**src/rtl/eth_recv.sv**
```systemverilog
// Test-frame receiver/monitor on a 64-bit MAC RX stream: counters update 1 cycle after tlast, no backpressure (no tready).
// Optional sequence checking (seq latch, rx_seq_err_cnt, rx_last_seq) is enabled by defining ETH_RECV_SEQ_CHECK_EN.
module eth_recv #(
  parameter logic [15:0] ETHERTYPE = 16'h88B5,
  parameter int          CNT_WIDTH = 32
) (
  input  logic                 clk156,
  input  logic                 sys_rst_n,
  input  logic                 s_axis_tvalid,
  input  logic [63:0]          s_axis_tdata,
  input  logic [7:0]           s_axis_tkeep,
  input  logic                 s_axis_tlast,
  input  logic                 s_axis_tuser,
  output logic [CNT_WIDTH-1:0] rx_frame_cnt,
  output logic [47:0]          rx_byte_cnt,
  output logic [CNT_WIDTH-1:0] rx_bad_cnt,
  output logic [CNT_WIDTH-1:0] rx_runt_cnt,
  output logic [CNT_WIDTH-1:0] rx_seq_err_cnt,
  output logic [31:0]          rx_last_seq,
  output logic                 rx_frame_pulse
);

  typedef enum logic [2:0] {S_SYNC, S_B0, S_B1, S_B2, S_BODY} state_t;

  localparam logic [CNT_WIDTH-1:0] CNT_ONE = CNT_WIDTH'(1);

  state_t      state;
  logic [15:0] etype;
  logic [15:0] len_acc;
  logic [3:0]  keep_ones;
  logic [15:0] frame_len;
  logic [48:0] byte_sum;
  logic        is_runt;
  logic        unused_bits;

  function automatic logic [CNT_WIDTH-1:0] sat_inc(input logic [CNT_WIDTH-1:0] v);
    return (&v) ? v : v + CNT_ONE;
  endfunction

  always_comb begin
    keep_ones = 4'd0;
    for (int i = 0; i < 8; i++) keep_ones = keep_ones + {3'b000, s_axis_tkeep[i]};
    frame_len = len_acc + {12'd0, keep_ones};
    byte_sum  = {1'b0, rx_byte_cnt} + {33'd0, frame_len};
    is_runt   = (state == S_B0) || (state == S_B1);
  end

  assign unused_bits = ^s_axis_tdata;

`ifdef ETH_RECV_SEQ_CHECK_EN
  logic [31:0] seq_reg;
  logic [31:0] seq_exp;
  logic [31:0] seq_beat;
  logic [31:0] seq_now;
  logic        first_frame;

  assign seq_beat = {s_axis_tdata[7:0], s_axis_tdata[15:8], s_axis_tdata[23:16], s_axis_tdata[31:24]};
  // A frame ending on the seq beat itself has not latched seq_reg yet
  assign seq_now  = (state == S_B2) ? seq_beat : seq_reg;
`else
  assign rx_seq_err_cnt = '0;
  assign rx_last_seq    = '0;
`endif

  always_ff @(posedge clk156 or negedge sys_rst_n) begin
    if (!sys_rst_n) begin
      state          <= S_SYNC;
      etype          <= '0;
      len_acc        <= '0;
      rx_frame_cnt   <= '0;
      rx_byte_cnt    <= '0;
      rx_bad_cnt     <= '0;
      rx_runt_cnt    <= '0;
      rx_frame_pulse <= 1'b0;
`ifdef ETH_RECV_SEQ_CHECK_EN
      seq_reg        <= '0;
      seq_exp        <= '0;
      first_frame    <= 1'b1;
      rx_seq_err_cnt <= '0;
      rx_last_seq    <= '0;
`endif
    end else begin
      rx_frame_pulse <= 1'b0;
      if (s_axis_tvalid) begin
        if (s_axis_tlast) begin
          state   <= S_B0;
          len_acc <= '0;
          if (state != S_SYNC) begin
            if (!s_axis_tuser) begin
              rx_bad_cnt <= sat_inc(rx_bad_cnt);
            end else begin
              rx_frame_cnt <= sat_inc(rx_frame_cnt);
              rx_byte_cnt  <= byte_sum[48] ? '1 : byte_sum[47:0];
              if (is_runt) begin
                rx_runt_cnt <= sat_inc(rx_runt_cnt);
              end else if (etype == ETHERTYPE) begin
                rx_frame_pulse <= 1'b1;
`ifdef ETH_RECV_SEQ_CHECK_EN
                if (!first_frame && (seq_now != seq_exp))
                  rx_seq_err_cnt <= sat_inc(rx_seq_err_cnt);
                first_frame <= 1'b0;
                seq_exp     <= seq_now + 32'd1;
                rx_last_seq <= seq_now;
`endif
              end
            end
          end
        end else begin
          if (state != S_SYNC) len_acc <= len_acc + 16'd8;
          case (state)
            S_SYNC: state <= S_SYNC;
            S_B0:   state <= S_B1;
            S_B1: begin
              state <= S_B2;
              etype <= {s_axis_tdata[39:32], s_axis_tdata[47:40]};
            end
            S_B2: begin
              state <= S_BODY;
`ifdef ETH_RECV_SEQ_CHECK_EN
              seq_reg <= seq_beat;
`endif
            end
            S_BODY:  state <= S_BODY;
            default: state <= S_SYNC;
          endcase
        end
      end
    end
  end

endmodule
```
**config.mk**
```make
export PLATFORM = asap7
export DESIGN_NAME = eth_recv
export DESIGN_NICKNAME = d
export VERILOG_FILES = /design/src/rtl/eth_recv.sv
export SDC_FILE = /design/constraint.sdc
export NUM_CORES = 1
export LEC_CHECK = 0
export ABC_AREA = 0
export BUFFER_PORTS_ARGS = -buffer_cell BUFx4_ASAP7_75t_R
export CELL_PAD_IN_SITES_DETAIL_PLACEMENT = 0
export CELL_PAD_IN_SITES_GLOBAL_PLACEMENT = 1
export CORE_MARGIN = 1
export CORE_UTILIZATION = 40
export CORNER = TC
export CTS_CLUSTER_SIZE = 24
export DETAILED_ROUTE_END_ITERATION = 10
export PLACE_DENSITY = 0.82
export REMOVE_ABC_BUFFERS = 1
export SLEW_MARGIN = 20
export SYNTH_ARGS = -nofsm -noshare
export SYNTH_HDL_FRONTEND = slang
export SYNTH_SLANG_ARGS = --single-unit
```
**constraint.sdc**
```tcl
# times in ps, capacitances in fF
create_clock -name clk156 -period 967 [get_ports clk156]
set_input_delay 96.7 -clock clk156 [delete_from_list [all_inputs] [get_ports clk156]]
set_output_delay 96.7 -clock clk156 [all_outputs]
set_load 0.5 [all_outputs]
```
==> results.toml, run 1 <==
[drt]
antenna_left = 0
initialDrtViolationCount = 300
wl_per_cell_um = 2.07
drc = 0
vias = 12033
wl_um = 3600
dr.pass1.iters = 3
viasPerCell = 6.92

[cts]
cts_sinks = 177
tritoncts = "built"
clk_latency_ps = 93
holdBufCountCts = 0
cts-root-buf = "BUFx4"
post_cts_resized = 0
cts-buffers-inserted = 17
htreeDepth = 4
path_clk_slew_ps = 19
post_cts.repair.setup_buffers = 0
cts.path.max_buffers = 2

[yosys]
synth_cell_types = 44
netlist_area_um2 = 169
synth-main-ff-cell = "DFFASRHQNx1"
syn-instance-count = 1247
ys_seq_area_share_pct = 39.7
yosysWarnings = 1
ys_ff_latch = 177
async_flop_share_pct = 100
avgSynthCellArea_um2 = 0.136

[setup_path]
crit_top_cell = "FAx1"
slowest_delay_ps = 102
timing.critical_path.from = "s_axis_tkeep[1]"
crit_chain = "BUFx4, INVx1, FAx1, XOR2x2, FAx1, INVx1, FAx1, INVx1, FAx1, FAx1, INVx1, MAJx2, MAJx2, OR5x1, AO211x2, AO21x1, NAND2x2, NAND2x1, NAND2x1"
cp_slowest_cell = "FAx1"
reg2reg_from = "len_acc[3]$_DFFE_PN0P_"
critPathCaptureType = "register"
crit_arrival_ps = 893
required_ps = 1029
crit_path_max_fanout = 10
worstSetupPathType = "input pin to register"
cp-start-kind = "input pin"

[timing]
fin_crit_sh_pct = 85.9
rsz0062_at_grt = "false"
finalSetupTns_ps = 0
setup_ws_ps = 136
period_needed_ps = 831
fmax_ghz = 1.20
slew-limit-headroom_pct = 54.0
setup_viol = 0
maxSlewViolCount = 0
hold_violations = 0
skew_ps = 7.01
worst_slew_pin_slew_ps = 147

[placement]
post-place-ws_ps = 44.0
gp_congestion = 0.569
dp.final_hpwl_um = 2810
port_buffers = 173

[status]
run_status = "finished, final reports clean"

[run]
drv_cap = 0

[layout]
fillers = 2192
antenna_cells = 0
finalCoreUtilization_pct = 48.5
layout.nets = 1659
multi_input_area_um2 = 85.7
drive_gt1_share_pct = 29.7
area_growth_pct = 19.1
regArea_um2 = 67.1

[floorplan]
die_y_um = 22.6
dieArea_um2 = 509
die_w_um = 22.6
io_pins = 286
num_rows = 75
start_util_pct = 40.7
core_um2 = 416

[global_route]
overflow = 0
grt_max_degree = 69
grt_pass1_vias = 11238
grt_pass1_wl_um = 5650
gr-usage-all-layers_pct = 8.62

[power_and_ir_drop]
p_leak_uw = 0.169
vdd_drop_max_uv = 1310
powerDensity_mw_per_mm2 = 3490

[hold_path]
worstHoldPathType = "input pin to asynchronous set/reset pin"
==> power breakdown <==
group / total, uW / internal (uW) / switching [uW]
Clock: 185 / 87.4 / 97.4
Sequential: 257 / 215 / 41.9
Combinational: 262 / 143 / 119
==> sequential cells by signal, summed over array words and instances, names as in the netlist <==
register and cells:
len_acc 13, state 3, rx_frame_pulse 1, rx_bad_cnt 32, etype 16, rx_byte_cnt 48, rx_runt_cnt 32, rx_frame_cnt 32
==> cells in the mapped netlist, drive strengths merged (10+ instances only) <==
master / n / area share, %
XNOR2: 110 / 10
BUF: 108 / 4.8
DFFASRHQN: 177 / 40
INV: 189 / 4.9
AND4: 12 / 0.72
NOR2: 61 / 3.2
AOI21: 15 / 1.0
AND2: 45 / 2.4
OR2: 44 / 2.3
OA21: 23 / 1.4
OR3: 94 / 4.9
AND3: 31 / 1.6
OR5: 25 / 1.7
NOR3: 10 / 0.95
OAI21: 41 / 2.8
OA211: 11 / 0.76
AO21: 69 / 3.6
NAND2: 51 / 2.7
OR4: 58 / 3.5
AOI22: 10 / 0.86
==> cells in the final DEF (no fill, tap or decap), types with 17 or more instances in the layout <==
master       count
OA21x2          23
OR2x2           44
OR3x1           94
TIEHIx1        177
AO21x1          68
NAND2x1         50
OR5x1           25
OAI21x1         41
TIELOx1         64
NOR2x1          61
XNOR2x2        108
AND3x1          30
DFFASRHQNx1    177
INVx1          189
BUFx4          173
BUFx10          17
AND2x2          43
OR4x1           57
==> cell type report <==
class / count / share of cell area [%]
multi-input cells: 771 / 42.5
flip-flops and latches: 177 / 33.3
repair buffers: 180 / 9.30
tie cells: 241 / 5.23
inverters: 189 / 4.10
well taps: 150 / 2.17
clock buffers: 18 / 1.77
clock inverters: 14 / 1.61
==> critical path, delay by kind of cell <==
kind                     cells  cell delay [ps]
AND/OR/NAND/NOR              4              161
AO/OA/AOI/OAI                2               66
XOR/XNOR                     1               58
buffers and inverters        5               91
adder cells (fa/ha/maj)      7              413
==> per-stage QoR <==
stage	instances	total power, uW	instance area (um^2)	hold WS, ps
6_report	1740	704	202	19.8
3_5_place_dp	1706	524	194	59.7
3_3_place_gp	1706	521	194	58.5
4_1_cts	1738	708	201	17.4
2_1_floorplan	1378	453	172	56.0
5_1_grt	1740	732	202	12.6
==> layer usage <==
layer,vias up,global-route usage (%),routed length [um]
M2,6676,19.1,1340
M1,4500,-,-
M7,-,0,0
M3,694,16.9,1750
M6,0,0,0
M4,161,3.89,367
M5,2,2.49,130
==> final timing paths <==
path	slack, ps	end	cells after the start
worst min register to register	59	rx_byte_cnt[47]$_DFFE_PN0P_	1
min in group clk156	33	etype[0]$_DFFE_PN0P_	2
worst min-delay path	20	rx_byte_cnt[46]$_DFFE_PN0P_	1
worst max-delay path	136	rx_byte_cnt[22]$_DFFE_PN0P_	19
max in group asynchronous	770	etype[12]$_DFFE_PN0P_	4
worst max register to register	383	rx_byte_cnt[15]$_DFFE_PN0P_	10
==> kinds of logic (layout without fill, tap and decap cells) <==
kind of cell | Yosys count | in the layout | synth area share (%)
AOI/OAI and AO/OA | 199 | 199 | 13.5
xor gates and xnor gates | 119 | 119 | 11.3
adders and majority gates | 10 | 10 | 0.991
buffers and inverters | 297 | 401 | 9.65
DFF | 177 | 177 | 39.7
other | 2 | 241 | 0.0517
and+or+nand+nor | 443 | 443 | 24.9
(Power assumes the default switching activity.)
==> run 2: changes to the inputs <==
--- a/config.mk
+++ b/config.mk
@@ -14,6 +14,8 @@
 export CORNER = TC
 export CTS_CLUSTER_SIZE = 24
 export DETAILED_ROUTE_END_ITERATION = 10
+export GPL_TIMING_DRIVEN = 0
+export MAX_ROUTING_LAYER = M5
 export PLACE_DENSITY = 0.82
 export REMOVE_ABC_BUFFERS = 1
 export SLEW_MARGIN = 20
==> results.toml, run 2 (synthesis gave the netlist of run 1 again) <==
[global_route]
grt_pass1_wl_um = 5700
gr-usage-all-layers_pct = 11.3
grt_pass1_vias = 11355
overflow = 0
grt_max_degree = 58

[cts]
tritoncts = "built"
holdBufCountCts = 1
path_clk_slew_ps = 19
cts_sinks = 177
cts-root-buf = "BUFx4"
clk_latency_ps = 92
cts.path.max_buffers = 2
post_cts.repair.setup_buffers = 0
post_cts_resized = 0
cts-buffers-inserted = 17
htreeDepth = 4

[drt]
wl_per_cell_um = 2.08
antenna_left = 0
wl_um = 3620
vias = 12047
dr.pass1.iters = 4
drc = 0
viasPerCell = 6.92
initialDrtViolationCount = 278

[layout]
drive_gt1_share_pct = 29.8
final_common_cell = "INVx1"
layout_common_cells = "189 x INVx1, 177 x DFFASRHQNx1, 177 x TIEHIx1"
top_register = "rx_byte_cnt"
largest_reg_flops = 48
layout.nets = 1660
antenna_cells = 0
stdcell_count = 1741
area_growth_pct = 19.3

[setup_path]
worstSetupPathType = "input pin to register"
cp_slowest_cell = "FAx1"
crit_top_cell = "FAx1"
critPathBufInv = 5
cp-start-kind = "input pin"
crit_arrival_ps = 936
cp_top_family = "adder cells"
crit_path_max_fanout = 10
required_ps = 1029
crit_chain = "BUFx4, INVx1, FAx1, XOR2x2, FAx1, INVx1, FAx1, INVx1, FAx1, FAx1, INVx1, MAJx2, MAJx2, OR5x1, AO211x2, AO21x1, NAND2x2, NAND2x1, NAND2x1"
critPathCaptureType = "register"
slowest_delay_ps = 104

[timing]
hold_ws_ps = 14.4
hold_violations = 0
period_needed_ps = 874
slew-limit-headroom_pct = 53.1
fmax_ghz = 1.14
finalSetupTns_ps = 0
worst_slew_pin_slew_ps = 150
skew_ps = 7.71
maxSlewViolCount = 0
setup_ws_ps = 93.3
fin_crit_sh_pct = 90.3
rsz0062_at_grt = "false"
setup_viol = 0

[run]
drv_cap = 0

[floorplan]
start_util_pct = 40.7
die_w_um = 22.6
io_pins = 286
num_rows = 75
core_um2 = 416
die_y_um = 22.6
dieArea_um2 = 509

[status]
run_status = "finished, final reports clean"

[hold_path]
worstHoldPathType = "input pin to asynchronous set/reset pin"

[power_and_ir_drop]
powerDensity_mw_per_mm2 = 3480
p_sw_uw = 254
comb_power_share_pct = 37.4
vdd_drop_max_uv = 1290
pwr-share-seq_pct = 36.6
pwr-share-clk_pct = 26.1
p_int_uw = 448
p_leak_uw = 0.172
switching_share_pct = 36.1

[placement]
post-place-ws_ps = 4.26
dp_cells = 1708
gp_congestion = 0.603
port_buffers = 173
dp.final_hpwl_um = 2860
run 2: metrics by stage:
step	util, %	area, um^2	total power, uW
final	48.6	202	702
after global routing	48.6	202	731
after CTS	48.6	202	708
after detailed placement	47.1	196	525
after global placement	46.6	194	520
after floorplan	-	172	453
run 2: area by class of cell:
cell class | instances | area, um^2
tie | 241 | 10.5
clock buffer | 20 | 3.85
multi-input combinational | 771 | 85.7
timing repair buffer | 181 | 19.7
fill | 2062 | 214
inverter | 189 | 8.27
clock inverter | 12 | 2.35
sequential | 177 | 67.1
tap | 150 | 4.37
run 2: layer usage:
metal / GRT usage [%] / up-vias / wire length, um
M1: - / 4503 / -
M2: 19.3 / 6740 / 1370
M6: - / 0 / 0
M5: 2.87 / 0 / 144
M7: - / - / 0
M4: 3.56 / 166 / 331
M3: 17.1 / 638 / 1770
run 2: worst register-to-register path, delay by kind of cell, from the launching register on:
| kind | cells | stage delay (ps) |
|---|---|---|
| AOI/OAI and AO/OA | 5 | 164 |
| and+or+nand+nor | 5 | 308 |
| DFF | 1 | 105 |
run 2: path summary, 6_finish.rpt:
path / end / from / slack [ps] / cells past startpoint
max: rx_byte_cnt[22]$_DFFE_PN0P_ / s_axis_tkeep[1] / 93 / 19
min in group clk156: etype[9]$_DFFE_PN0P_ / s_axis_tdata[33] / 31 / 2
max reg2reg: rx_byte_cnt[15]$_DFFE_PN0P_ / len_acc[3]$_DFFE_PN0P_ / 381 / 10
min reg2reg: rx_bad_cnt[31]$_DFFE_PN0P_ / rx_bad_cnt[31]$_DFFE_PN0P_ / 59 / 1
min: rx_byte_cnt[46]$_DFFE_PN0P_ / sys_rst_n / 14 / 2
max in group asynchronous: rx_bad_cnt[14]$_DFFE_PN0P_ / sys_rst_n / 806 / 4
run 2: power groups by stage:
stage                     registers [uW]  clock network, uW  logic (uW)
after detailed placement             261                  0         263
after global placement               261                  0         259
after global routing                 260                194         277
final                                257                183         262
after floorplan                      256                  0         198
after CTS                            257                187         264
==> run 3: changes to the inputs <==
--- a/config.mk
+++ b/config.mk
@@ -9,7 +9,7 @@
 export BUFFER_PORTS_ARGS = -buffer_cell BUFx4_ASAP7_75t_R
 export CELL_PAD_IN_SITES_DETAIL_PLACEMENT = 0
 export CELL_PAD_IN_SITES_GLOBAL_PLACEMENT = 1
-export CORE_MARGIN = 1
+export CORE_MARGIN = 1.2
 export CORE_UTILIZATION = 40
 export CORNER = TC
 export CTS_CLUSTER_SIZE = 24
==> constraint.sdc (replaced) <==
# times in ps, capacitances in fF
create_clock -name clk156 -period 967 [get_ports clk156]
set_input_delay 48.35 -clock clk156 [delete_from_list [all_inputs] [get_ports clk156]]
set_output_delay 48.35 -clock clk156 [all_outputs]
set_load 0.5 [all_outputs]
==> results.toml, run 3 (synthesis gave the netlist of run 1 again) <==
[timing]
worst_slew_pin_slew_ps = 151
maxSlewViolCount = 0
hold_ws_ps = 11.8
slew-limit-headroom_pct = 52.8
period_needed_ps = 828
rsz0062_at_grt = "false"
setup_viol = 0
fmax_ghz = 1.21
finalSetupTns_ps = 0
fin_crit_sh_pct = 85.7
hold_violations = 0
skew_ps = 12.6

[cts]
htreeDepth = 4
cts-root-buf = "BUFx4"
tritoncts = "built"
clk_latency_ps = 97
cts_sinks = 177
holdBufCountCts = 39
post_cts.repair.setup_buffers = 0
path_clk_slew_ps = 19
post_cts_resized = 0
cts.path.max_buffers = 2
cts-buffers-inserted = 17

[status]
run_status = "finished, final reports clean"

[drt]
dr.pass1.iters = 4
vias = 12082
top_layer_used = "M5"
dr_wl_m3_um = 1800
antenna_left = 0
initialDrtViolationCount = 239
drc = 0
viasPerCell = 6.80
m2_length_um = 1370
dr_wl_m4_um = 333
wl_per_cell_um = 2.06
wl_um = 3660

[setup_path]
cp-start-kind = "input pin"
rrSetupSlack_ps = 385
worstSetupPathType = "input pin to register"
critPathCaptureType = "register"
required_ps = 1046
crit_path_max_fanout = 5
crit_arrival_ps = 907

[floorplan]
core_um2 = 416
num_rows = 75
io_pins = 286
dieArea_um2 = 527
die_y_um = 23.0
die_w_um = 23.0
start_util_pct = 40.7

[power_and_ir_drop]
p_leak_uw = 0.174
vdd_drop_max_uv = 1310
powerDensity_mw_per_mm2 = 3440

[global_route]
grt_pass1_wl_um = 5790
grt_max_degree = 68
grt_pass1_vias = 11538
gr-usage-all-layers_pct = 11.0
overflow = 0

[layout]
final_common_cell = "INVx1"
drive_gt1_share_pct = 31.4
top_register = "rx_byte_cnt"
layout_common_cells = "189 x INVx1, 177 x DFFASRHQNx1, 177 x TIEHIx1"
antenna_cells = 0
area_growth_pct = 21.1
largest_reg_flops = 48
layout.nets = 1698
finalCoreUtilization_pct = 49.3

[placement]
dp.final_hpwl_um = 2820
gp_congestion = 0.636
port_buffers = 173

[hold_path]
worstHoldPathType = "input pin to register"

[run]
drv_cap = 0
[run 3: cell types whose count changed in the layout (fill, tap and decap cells not counted), sizes merged]
cell / previous run / this run
BUF: 201 / 236
CKINVDC: 5 / 7
[run 3: layer usage]
metal  up-vias  GRT usage [%]
M1        4577              -
M5           0           2.97
M6           0              -
M7           -              -
M4         161           3.56
M2        6717           18.0
M3         627           16.9
[run 3: area by class of cell]
| cell class | instances | area (um^2) |
|---|---|---|
| repair buffers | 219 | 22.5 |
| multi-input cells | 771 | 85.7 |
| clock inverters | 14 | 3.12 |
| clock buffers | 17 | 3.37 |
| well taps | 150 | 4.37 |
| tie cells | 241 | 10.5 |
| inverters | 189 | 8.27 |
| flip-flops and latches | 177 | 67.1 |
| fillers | 2153 | 211 |
[run 3: power by group]
part,internal (uW),leakage (uW),switching (uW)
Sequential,215,0.0308,42.1
Combinational,145,0.136,119
Clock,83.9,0.00729,98.2
[run 3: final timing paths]
kind	start	endpoint	cells after the start
worst max-delay path	s_axis_tkeep[0]	rx_byte_cnt[38]$_DFFE_PN0P_	19
worst min-delay path	s_axis_tvalid	len_acc[3]$_DFFE_PN0P_	4
worst max register to register	len_acc[3]$_DFFE_PN0P_	rx_byte_cnt[15]$_DFFE_PN0P_	10
worst min register to register	rx_bad_cnt[31]$_DFFE_PN0P_	rx_bad_cnt[31]$_DFFE_PN0P_	1
max in group asynchronous	sys_rst_n	len_acc[12]$_DFFE_PN0P_	6
min in group asynchronous	sys_rst_n	rx_byte_cnt[18]$_DFFE_PN0P_	5
[run 3: per-stage QoR]
| stage | instances | area (um^2) | worst slack [ps] | power (uW) |
|---|---|---|---|---|
| floorplan | 1378 | 172 | 162 | 453 |
| global placement | 1701 | 194 | 53.5 | 520 |
| detailed placement | 1706 | 195 | 43.6 | 523 |
| CTS | 1776 | 204 | 140 | 709 |
| global route | 1778 | 205 | 114 | 733 |
| finish | 1778 | 205 | 139 | 704 |
[run 3: worst max-delay path, stage by stage]
cell    delay, ps
BUFx4          22
INVx1          13
FAx1          103
XOR2x2         58
FAx1           66
INVx1          17
FAx1           53
INVx1          26
FAx1          107
FAx1           60
INVx1          21
MAJx2          34
MAJx2          31
OR5x1          54
AND3x1         28
OR5x1          57
AND2x2         33
OR5x1          47
AO21x2         25
